$ cat config.mk
export PLATFORM = asap7
export DESIGN_NAME = pea_actor_core
export DESIGN_NICKNAME = d
export VERILOG_FILES = /design/src/rtl/pea_actor_core.sv
export SDC_FILE = /design/constraint.sdc
export NUM_CORES = 2
export LEC_CHECK = 0
export ABC_AREA = 1
export BUFFER_PORTS_ARGS = -buffer_cell BUFx2_ASAP7_75t_R
export CORE_AREA = 1 1 47.4 47.6
export CORNER = BC
export DETAILED_ROUTE_END_ITERATION = 7
export DIE_AREA = 0 0 48.4 48.6
export GPL_ROUTABILITY_DRIVEN = 0
export MAX_ROUTING_LAYER = M5
export PLACE_DENSITY = 0.58
export REMOVE_ABC_BUFFERS = 1
export SKIP_CTS_REPAIR_TIMING = 1
export SLEW_MARGIN = 40
export SYNTH_ARGS = -nofsm -noshare
export SYNTH_HDL_FRONTEND = slang
export SYNTH_SLANG_ARGS = --single-unit
$ cat constraint.sdc
# times in ps, capacitances in fF
create_clock -name clk -period 1870 [get_ports clk]
set_input_delay 374 -clock clk [delete_from_list [all_inputs] [get_ports clk]]
set_output_delay 374 -clock clk [all_outputs]
set_load 0.5 [all_outputs]
$ cat src/rtl/pea_actor_core.sv
// Polynomial evaluation actor core: decodes commands, stores up to SLOTS
// polynomials and evaluates them with Horner's rule, one x per firing.
// The scheduler tests `enable` for a mode and then pulses `invoke`; the core
// itself fires whatever mode it is handed and signals completion on FC.
module pea_actor_core #(
    parameter int WIDTH     = 16,
    parameter int OUT_WIDTH = 32,
    parameter int MAX_DEG   = 10,
    parameter int SLOTS     = 4,
    parameter int CNT_W     = 10
) (
    input  logic                 clk,
    input  logic                 rst,
    input  logic [WIDTH-1:0]     command_in,
    input  logic [WIDTH-1:0]     data_in,
    input  logic                 invoke,
    input  logic [2:0]           next_mode_in,
    input  logic [CNT_W-1:0]     command_pop,
    input  logic [CNT_W-1:0]     data_pop,
    input  logic [CNT_W-1:0]     free_space_result,
    input  logic [CNT_W-1:0]     free_space_status,
    output logic                 rd_in_command,
    output logic                 rd_in_data,
    output logic                 FC,
    output logic                 wr_out,
    output logic [OUT_WIDTH-1:0] data_out_result,
    output logic [OUT_WIDTH-1:0] data_out_status,
    output logic [2:0]           mode,
    output logic [4:0]           b,
    output logic [3:0]           N,
    output logic                 enable
);

    localparam int SLOT_W = (SLOTS > 1) ? $clog2(SLOTS) : 1;
    localparam int NCOEF  = MAX_DEG + 1;
    localparam logic [3:0] MAX_DEG_N = 4'(MAX_DEG);

    // Scheduler-visible modes
    localparam logic [2:0] M_GET = 3'd0;
    localparam logic [2:0] M_STP = 3'd1;
    localparam logic [2:0] M_EVP = 3'd2;
    localparam logic [2:0] M_EVB = 3'd3;
    localparam logic [2:0] M_OUT = 3'd4;
    localparam logic [2:0] M_RST = 3'd5;

    // Command opcodes
    localparam logic [2:0] OP_STP = 3'd1;
    localparam logic [2:0] OP_EVP = 3'd2;
    localparam logic [2:0] OP_EVB = 3'd3;
    localparam logic [2:0] OP_RST = 3'd5;

    // Status codes carried in the status token
    localparam logic [1:0] ST_OK      = 2'd0;
    localparam logic [1:0] ST_INVALID = 2'd1;
    localparam logic [1:0] ST_RANGE   = 2'd2;
    localparam logic [1:0] ST_OPCODE  = 2'd3;

    typedef enum logic [2:0] {
        S_IDLE,   // waiting for invoke
        S_CMD,    // popping the command word
        S_STP,    // popping coefficients, highest degree first
        S_EVX,    // popping x, loading the leading coefficient
        S_EVC,    // one Horner step per cycle
        S_FC,     // firing-complete pulse
        S_OUT     // pushing result/status, FC in the same cycle
    } state_t;

    state_t                       state_q, state_d;
    logic [2:0]                   mode_q, mode_d;
    logic [4:0]                   b_q, b_d;
    logic [3:0]                   n_q, n_d;
    logic [2:0]                   op_q, op_d;
    logic [SLOT_W-1:0]            slot_q, slot_d;
    logic [3:0]                   cnt_q, cnt_d;
    logic [WIDTH-1:0]             x_q, x_d;
    logic [OUT_WIDTH-1:0]         res_q, res_d;
    logic [1:0]                   stat_q, stat_d;
    logic [OUT_WIDTH-1:0]         ores_q, ores_d;
    logic [1:0]                   ostat_q, ostat_d;
    logic [SLOTS-1:0]             valid_q, valid_d;
    logic [SLOTS-1:0][3:0]        deg_q, deg_d;
    logic                         evb_q, evb_d;

    logic [WIDTH-1:0]             coef_mem [SLOTS][NCOEF];
    logic                         coef_we;
    logic [WIDTH-1:0]             coef_top;
    logic [WIDTH-1:0]             coef_step;
    logic [CNT_W-1:0]             b_ext;
    logic                         cmd_unused;

    // Reserved command bits carry no meaning
    assign cmd_unused = ^command_in[3:2];

    // Leading coefficient of the addressed slot, and the one below the
    // current Horner index
    assign coef_top  = coef_mem[slot_q][deg_q[slot_q]];
    assign coef_step = coef_mem[slot_q][cnt_q - 4'd1];

    assign b_ext = {{(CNT_W-5){1'b0}}, b_q};

    // Enable: can the mode presented by the scheduler fire with current FIFO levels
    always_comb begin
        enable = 1'b0;
        case (next_mode_in)
            M_GET:        enable = (command_pop != '0);
            M_STP:        enable = (data_pop >= b_ext);
            M_EVP, M_EVB: enable = (data_pop != '0) || (b_q == 5'd0);
            M_OUT:        enable = (free_space_result != '0) && (free_space_status != '0);
            M_RST:        enable = 1'b1;
            default:      enable = 1'b0;
        endcase
    end

    // Next-state and firing behaviour
    always_comb begin
        state_d = state_q;
        mode_d  = mode_q;
        b_d     = b_q;
        n_d     = n_q;
        op_d    = op_q;
        slot_d  = slot_q;
        cnt_d   = cnt_q;
        x_d     = x_q;
        res_d   = res_q;
        stat_d  = stat_q;
        ores_d  = ores_q;
        ostat_d = ostat_q;
        valid_d = valid_q;
        deg_d   = deg_q;
        evb_d   = evb_q;
        coef_we = 1'b0;

        case (state_q)
            S_IDLE: begin
                if (invoke) begin
                    case (next_mode_in)
                        M_GET: state_d = S_CMD;
                        M_STP: begin
                            cnt_d   = n_q;
                            state_d = S_STP;
                        end
                        M_EVP, M_EVB: begin
                            evb_d  = (next_mode_in == M_EVB);
                            mode_d = M_OUT;
                            if ((next_mode_in == M_EVB) && (b_q == 5'd0)) begin
                                // Batch already exhausted: nothing to pop
                                res_d   = '0;
                                stat_d  = ST_RANGE;
                                state_d = S_FC;
                            end else begin
                                state_d = S_EVX;
                            end
                        end
                        M_OUT: begin
                            ores_d  = res_q;
                            ostat_d = stat_q;
                            mode_d  = ((op_q == OP_EVB) && (b_q != 5'd0)) ? M_EVB : M_GET;
                            state_d = S_OUT;
                        end
                        M_RST: begin
                            valid_d = '0;
                            mode_d  = M_GET;
                            state_d = S_FC;
                        end
                        default: state_d = S_IDLE;
                    endcase
                end
            end

            S_CMD: begin
                op_d    = command_in[15:13];
                n_d     = command_in[7:4];
                slot_d  = command_in[SLOT_W-1:0];
                state_d = S_FC;
                case (command_in[15:13])
                    OP_STP: begin
                        mode_d = M_STP;
                        b_d    = {1'b0, command_in[7:4]} + 5'd1;
                    end
                    OP_EVP: begin
                        mode_d = M_EVP;
                        b_d    = 5'd1;
                    end
                    OP_EVB: begin
                        mode_d = M_EVB;
                        b_d    = command_in[12:8];
                    end
                    OP_RST: begin
                        mode_d = M_RST;
                        b_d    = 5'd0;
                    end
                    default: begin
                        // Unknown opcode is reported through a normal output firing
                        mode_d = M_OUT;
                        b_d    = 5'd0;
                        res_d  = '0;
                        stat_d = ST_OPCODE;
                    end
                endcase
            end

            S_STP: begin
                // Out-of-range degree: tokens are still consumed but not kept
                coef_we = (n_q <= MAX_DEG_N);
                cnt_d   = cnt_q - 4'd1;
                if (cnt_q == 4'd0) begin
                    res_d   = '0;
                    mode_d  = M_OUT;
                    state_d = S_FC;
                    if (n_q <= MAX_DEG_N) begin
                        valid_d[slot_q] = 1'b1;
                        deg_d[slot_q]   = n_q;
                        stat_d          = ST_OK;
                    end else begin
                        stat_d = ST_RANGE;
                    end
                end
            end

            S_EVX: begin
                x_d = data_in;
                if (evb_q) begin
                    b_d = b_q - 5'd1;
                end
                if (valid_q[slot_q]) begin
                    // First Horner step folded in: 0*x + c[deg]
                    res_d   = OUT_WIDTH'(coef_top);
                    cnt_d   = deg_q[slot_q];
                    stat_d  = ST_OK;
                    state_d = (deg_q[slot_q] == 4'd0) ? S_FC : S_EVC;
                end else begin
                    res_d   = '0;
                    stat_d  = ST_INVALID;
                    state_d = S_FC;
                end
            end

            S_EVC: begin
                // Unsigned, wraps modulo 2^OUT_WIDTH
                res_d = (res_q * OUT_WIDTH'(x_q)) + OUT_WIDTH'(coef_step);
                cnt_d = cnt_q - 4'd1;
                if (cnt_q == 4'd1) begin
                    state_d = S_FC;
                end
            end

            S_FC:    state_d = S_IDLE;
            S_OUT:   state_d = S_IDLE;
            default: state_d = S_IDLE;
        endcase
    end

    // Control and result registers; reset aborts any firing in progress
    always_ff @(posedge clk or negedge rst) begin
        if (!rst) begin
            state_q <= S_IDLE;
            mode_q  <= M_GET;
            b_q     <= '0;
            n_q     <= '0;
            op_q    <= '0;
            slot_q  <= '0;
            cnt_q   <= '0;
            res_q   <= '0;
            stat_q  <= '0;
            ores_q  <= '0;
            ostat_q <= '0;
            valid_q <= '0;
            evb_q   <= 1'b0;
        end else begin
            state_q <= state_d;
            mode_q  <= mode_d;
            b_q     <= b_d;
            n_q     <= n_d;
            op_q    <= op_d;
            slot_q  <= slot_d;
            cnt_q   <= cnt_d;
            res_q   <= res_d;
            stat_q  <= stat_d;
            ores_q  <= ores_d;
            ostat_q <= ostat_d;
            valid_q <= valid_d;
            evb_q   <= evb_d;
        end
    end

    // Data-only registers: x operand and per-slot degree (guarded by valid bits)
    always_ff @(posedge clk) begin
        x_q   <= x_d;
        deg_q <= deg_d;
    end

    // Coefficient store, written one token per cycle during a store firing
    always_ff @(posedge clk) begin
        if (coef_we) begin
            coef_mem[slot_q][cnt_q] <= data_in;
        end
    end

    assign rd_in_command   = (state_q == S_CMD);
    assign rd_in_data      = (state_q == S_STP) || (state_q == S_EVX);
    assign FC              = (state_q == S_FC) || (state_q == S_OUT);
    assign wr_out          = (state_q == S_OUT);
    assign data_out_result = ores_q;
    assign data_out_status = {{(OUT_WIDTH-2){1'b0}}, ostat_q};
    assign mode            = mode_q;
    assign b               = b_q;
    assign N               = n_q;

endmodule

# --- Word level (Yosys, flattened, before mapping) ---
# Memory sizes are Yosys's and may differ from the RTL's.
# Index checks and enable logic that the tools add are counted.
totals:
  reg_bits: 129
  latchBits: 0
  mem_bits_rw: 704
  mem_bits_ro: 0
  in_bits: 78
  output_inout_bits: 81
  wordCells: 164
  mem_count: 1
classes:
  add_sub_neg: 4
  n_mul: 1
  n_div: 0
  order_cmp: 8
  n_eq_ne: 29
  n_shift: 0
  n_mux: 62
  bitwise: 4
  n_reduce_logical: 37
mem_list:
  columns: ["memory", "words", "width", "read_ports", "rd_ports_with_merged_regs", "wr", "line", "text"]
  rows:
  - ["coef_mem", 4, 176, 1, 0, 1, "84", "logic [WIDTH-1:0] coef_mem [SLOTS][NCOEF];"]
ops:
  columns: ["operator", "n"]
  rows:
  - ["2-to-1 mux 176 bit", 1]
  - ["2-to-1 mux 32 bit", 5]
  - ["one-hot mux 32 bit (5 select lines)", 1]
  - ["binary-select mux 16 bit (select 4 bit)", 2]
  - ["2-to-1 mux 16 bit", 6]
  - ["demux 16 bit (select 4 bit)", 1]
  - ["nonzero test 10 bit", 4]
  - ["2-to-1 mux 4 bit", 9]
  - ["adder 32 x 16 -> 32 bit", 1]
  - ["multiplier 32 x 16 -> 32 bit", 1]
  - ["one-hot mux 3 bit (5 select lines)", 2]
  - ["equality test 3 x 2 -> 1 bit (second input constant)", 7]
  - ["equality test 3 bit (second input constant)", 6]
  - ["2-to-1 mux 3 bit", 6]
  - ["one-hot mux 3 bit (3 select lines)", 2]
  - ["bitwise mux 16 bit", 1]
  - ["!= test 2 bit (second input constant)", 8]
  - ["greater-or-equal comparator 5 bit (second input constant)", 3]
  - ["NOT 4 -> 5 bit", 3]
  - ["one-hot mux 5 bit (3 select lines)", 1]
  - ["2-to-1 mux 2 bit", 7]
  - ["one-hot mux 3 bit (4 select lines)", 1]
  - ["one-hot mux 4 bit (3 select lines)", 1]
  - ["AND reduction 3 bit", 4]
  - ["other kinds (38)", 62]

# --- Longest topological paths before layout ---
logic_depth:
  depth_word: 8
  mapped_depth: 36
  depth_no_buf: 32

# --- Worst setup path before layout ---
# OpenSTA, ideal clock, no wires.
synth_timing:
  path_kind: "input to output"
  startpoint: "in data_pop[1]"
  endpoint: "out enable"
  arrival_time_ps: 494.7
  required_time_ps: 1496.0
  slack_ps: 1001.3
  stages: 7
  path_cell_list: "OA22x2 AO221x1 OA221x2 AO21x1 OA21x2 OA21x2 OR4x1"
synth_between:
  elab_chain_cells: 3
  elab_cells_between_ends: 4
  cone_classes: "order compare: 1; mux: 1; reduce/logical: 2"
synth_rtl:
  columns: ["element", "line", "text"]
  rows:
  - ["from (decl)", "19", "input logic [CNT_W-1:0] data_pop,"]
  - ["branches (longest 2 deep; another with greater-or-equal comparator 10 x 5 -> 1 bit)", null, null]
  - ["one-hot mux 1 bit (5 select lines) *", "104", "case (next_mode_in)"]
  - ["to (decl)", "31", "output logic enable"]
# Every way passes the cells marked *.

# --- Worst setup path in the final report ---
layout_timing:
  startpoint: "reg slot_q[1]"
  endpoint: "reg res_q[31]"
layout_between:
  elab_chain_cells: 6
layout_rtl:
  columns: ["element", "line", "text"]
  rows:
  - ["from (decl)", "73", "logic [SLOT_W-1:0] slot_q, slot_d;"]
  - ["from (signal assigned)", "275", "slot_q <= slot_d;"]
  - ["memory (4 x 176 bit)", null, null]
  - ["binary-select mux 16 bit (select 4 bit)", "97", "assign coef_step = coef_mem[slot_q][cnt_q - 4'd1];"]
  - ["2-to-1 mux 16 bit (implied by the code) (2 in a row)", "97", null]
  - ["adder 32 x 16 -> 32 bit", "240", "res_d = (res_q * OUT_WIDTH'(x_q)) + OUT_WIDTH'(coef_step);"]
  - ["one-hot mux 32 bit (5 select lines)", "133", "case (state_q)"]
  - ["to (signal assigned)", "277", "res_q <= res_d;"]
  - ["to (decl)", "76", "logic [OUT_WIDTH-1:0] res_q, res_d;"]
# No other way between the ends. The select of a mux whose other input is x is not followed.
# A chain may end at the register's enable or synchronous reset.

==> impl_metrics.yaml <==
run_status:
  status: "finished clean"
setup_path:
  cp_top_family: "buffers and inverters"
  start_kind: "flip-flop"
  cp.required_ps: 1930
  slowest_stage: "FAx1"
  crit_path_end_kind: "flip-flop"
  r2r_end: "res_q[31]$_DFFE_PN0P_"
  critPathBufInv: 10
  rrSetupSlack_ps: 880
  reg2reg_depth: 32
  crit_type: "flip-flop to flip-flop"
  timing.rr.start: "slot_q[1]$_DFFE_PN0P_"
  worstPathMaxFanout: 39
  crit_arrival_ps: 1050
  worstSetupStartpoint: "slot_q[1]$_DFFE_PN0P_"
  slowest_delay_ps: 107
clock_tree:
  cts_buffer_depth: 3
  cts-root-buf: "BUFx16f"
  numCtsBuffers: 45
  cts_tree: "done"
  ctsHtreeMaxLevel: 2
  cts.sinks: 833
  insertion_delay_ps: 81
  clk_pin_slew_ps: 16
drt:
  wl_m2_mm: 7.80
  vias: 50970
  drtPass1Iterations: 4
  drt_iter0_markers: 1039
  wl_m3_mm: 9.26
  ant_nets: 0
  drt_wl_total_mm: 19.2
  drc_errors: 0
  via_per_inst: 7.85
  wire_per_inst_um: 2.96
  dr_wl_m4_mm: 1.69
synthesis:
  ys_seq_elements: 833
  synth_ff_type: "DFFHQNx1"
  yosysUniqueCellTypes: 52
  synth_area_um2: 748
  syn_inst: 6147
  yosysMostFrequentCell: "NOR2x1"
  ys_seq_area_share_pct: 33.6
  yosysTopAreaCellShare_pct: 28.7
  synth_warnings: 1
  synth_common_cells: "NOR2x1 (1320), AO21x1 (941), INVx1 (928)"
  synth_largest_area_cell: "DFFHQNx1"
  synthTopCellsByArea: "DFFHQNx1 (29%), NOR2x1 (15%), AO21x1 (11%)"
  synthArstFlopShare_pct: 11.6
  avgSynthCellArea_um2: 0.122
power_and_ir_drop:
  p_leak_nw: 514
  p_total_mw: 2.81
  powerDensity_nw_per_um2: 3600
  peakVddDrop_mv: 1.61
min_path:
  hold_path_startpoint: "mode[2]$_DFFE_PN0P_"
  holdCritPathClass: "flip-flop to flip-flop"
  worst_hold_path.num_cells: 1
  min_to: "mode[2]$_DFFE_PN0P_"
timing:
  setup_viol: 0
  min_period_ps: 990
  finClkSkew_ps: 16.7
  clock.fmax_mhz: 1010
  worst_pin_slew_ps: 190
  setup_tns_ps: 0
  hold_viol_final: 0
  drv_slew: 0
  rsz0062_at_grt: "false"
  period_share_pct: 52.9
  relSlewSlack_pct: 40.8
job:
  cap_viol_max_count: 0
layout:
  final_nets: 6413
  fin_util_pct: 36.3
  design_area_um2: 780
  antenna_cells: 0
  syn2layout_area_growth_pct: 4.30
  final_cells: 6490
  drive_gt1_share_pct: 14.8
grt:
  track_usage_pct: 12.5
  grt_max_degree: 98
  grt_overflow_total: 0
  grt_pass1_wl_mm: 27.9
  grt_pass1_vias: 44987
floorplanning:
  core_area_um2: 2150
  dieArea_um2: 2350
  die_y_um: 48.6
  die_x_um: 48.4
  ios: 159
  start_util_pct: 34.8
  std_cell_rows: 172
placed_design:
  place_area_um2: 746
  place.port_buffers: 126
  dp_hpwl_mm: 12.9
  dp.cells: 6377
-- cell type report --
cell class                 instances  area [µm²]
clock inverter                    18        3.41
multi-input combinational       3876         421
clock buffer                      66        23.3
inverter                         938        41.4
tie                              127        5.55
timing repair buffer             201        21.8
fill                            9850        1370
tap                              431        12.6
sequential                       833         251
-- cells in the final DEF, fill, tap and decap left out, drive strengths merged, types with 8 or more instances in the layout --
master / Yosys / routed
TIEHI: 1 / 97
OA211: 27 / 27
AOI21: 53 / 53
BUF: 498 / 267
AND3: 75 / 75
XNOR2: 13 / 13
AO32: 47 / 47
NOR2: 1327 / 1327
DFFASRHQN: 97 / 97
AO221: 109 / 109
NAND2: 153 / 153
DFFHQN: 736 / 736
AOI22: 8 / 8
AO22: 15 / 15
TIELO: 1 / 30
XOR2: 124 / 124
OA221: 15 / 15
AO21: 944 / 944
OA22: 62 / 62
FA: 313 / 313
INV: 938 / 950
OAI21: 46 / 46
OR2: 35 / 35
OA21: 146 / 146
OR4: 32 / 32
OR3: 17 / 17
OAI22: 163 / 163
AND2: 128 / 128
-- power by group --
part / leakage (nW) / internal, mW / switching [mW]
registers: 131 / 0.734 / 0.103
logic: 357 / 0.493 / 0.835
clock network: 25.7 / 0.380 / 0.263
total: 514 / 1.61 / 1.20
-- stage by stage --
| stage | setup slack [ps] | hold WS, ps |
|---|---|---|
| final | 880 | 38.3 |
| after detailed placement | 933 | 38.3 |
| after CTS | 923 | 38.9 |
| after global routing | 848 | 39.6 |
| after floorplan | 707 | 36.9 |
| after global placement | 943 | 38.5 |
-- per-layer routing --
layer / global-route usage, % / share of wire (%) / vias up
M7: - / 0 / -
M6: - / 0 / 0
M5: 1.52 / 2.3 / 0
M4: 1.83 / 8.8 / 255
M3: 19.5 / 48 / 2820
M2: 23.8 / 41 / 29419
M1: - / - / 18476
-- how the worst max path moves through the flow --
stage / end / slack (ps) / cells after the start
4_1_cts: res_q[31]$_DFFE_PN0P_ / 923 / 31
2_1_floorplan: res_q[23]$_DFFE_PN0P_ / 707 / 27
3_3_place_gp: res_q[23]$_DFFE_PN0P_ / 943 / 29
6_report: res_q[31]$_DFFE_PN0P_ / 880 / 32
5_1_grt: res_q[31]$_DFFE_PN0P_ / 848 / 32
3_5_place_dp: res_q[23]$_DFFE_PN0P_ / 933 / 29
-- registers in the layout, summed over array words and instances (netlist names), 4 cells and up --
register / cells
valid_q: 4
data_out_result: 32
coef_mem: 704
res_q: 32
deg_q: 16
x_q: 16
cnt_q: 4
b: 5
N: 4
-- cell families after synthesis --
logic type / after synthesis / share of synthesized area, %
AO/OA/AOI/OAI: 1638 / 23.2
XOR/XNOR: 137 / 2.97
adder cells (fa/ha/maj): 316 / 8.59
buffers and inverters: 1436 / 10.5
flip-flops: 833 / 33.6
other: 2 / 0.0117
AND/OR/NAND/NOR: 1785 / 21.2
Note: power is estimated with default switching activity, not from simulation.
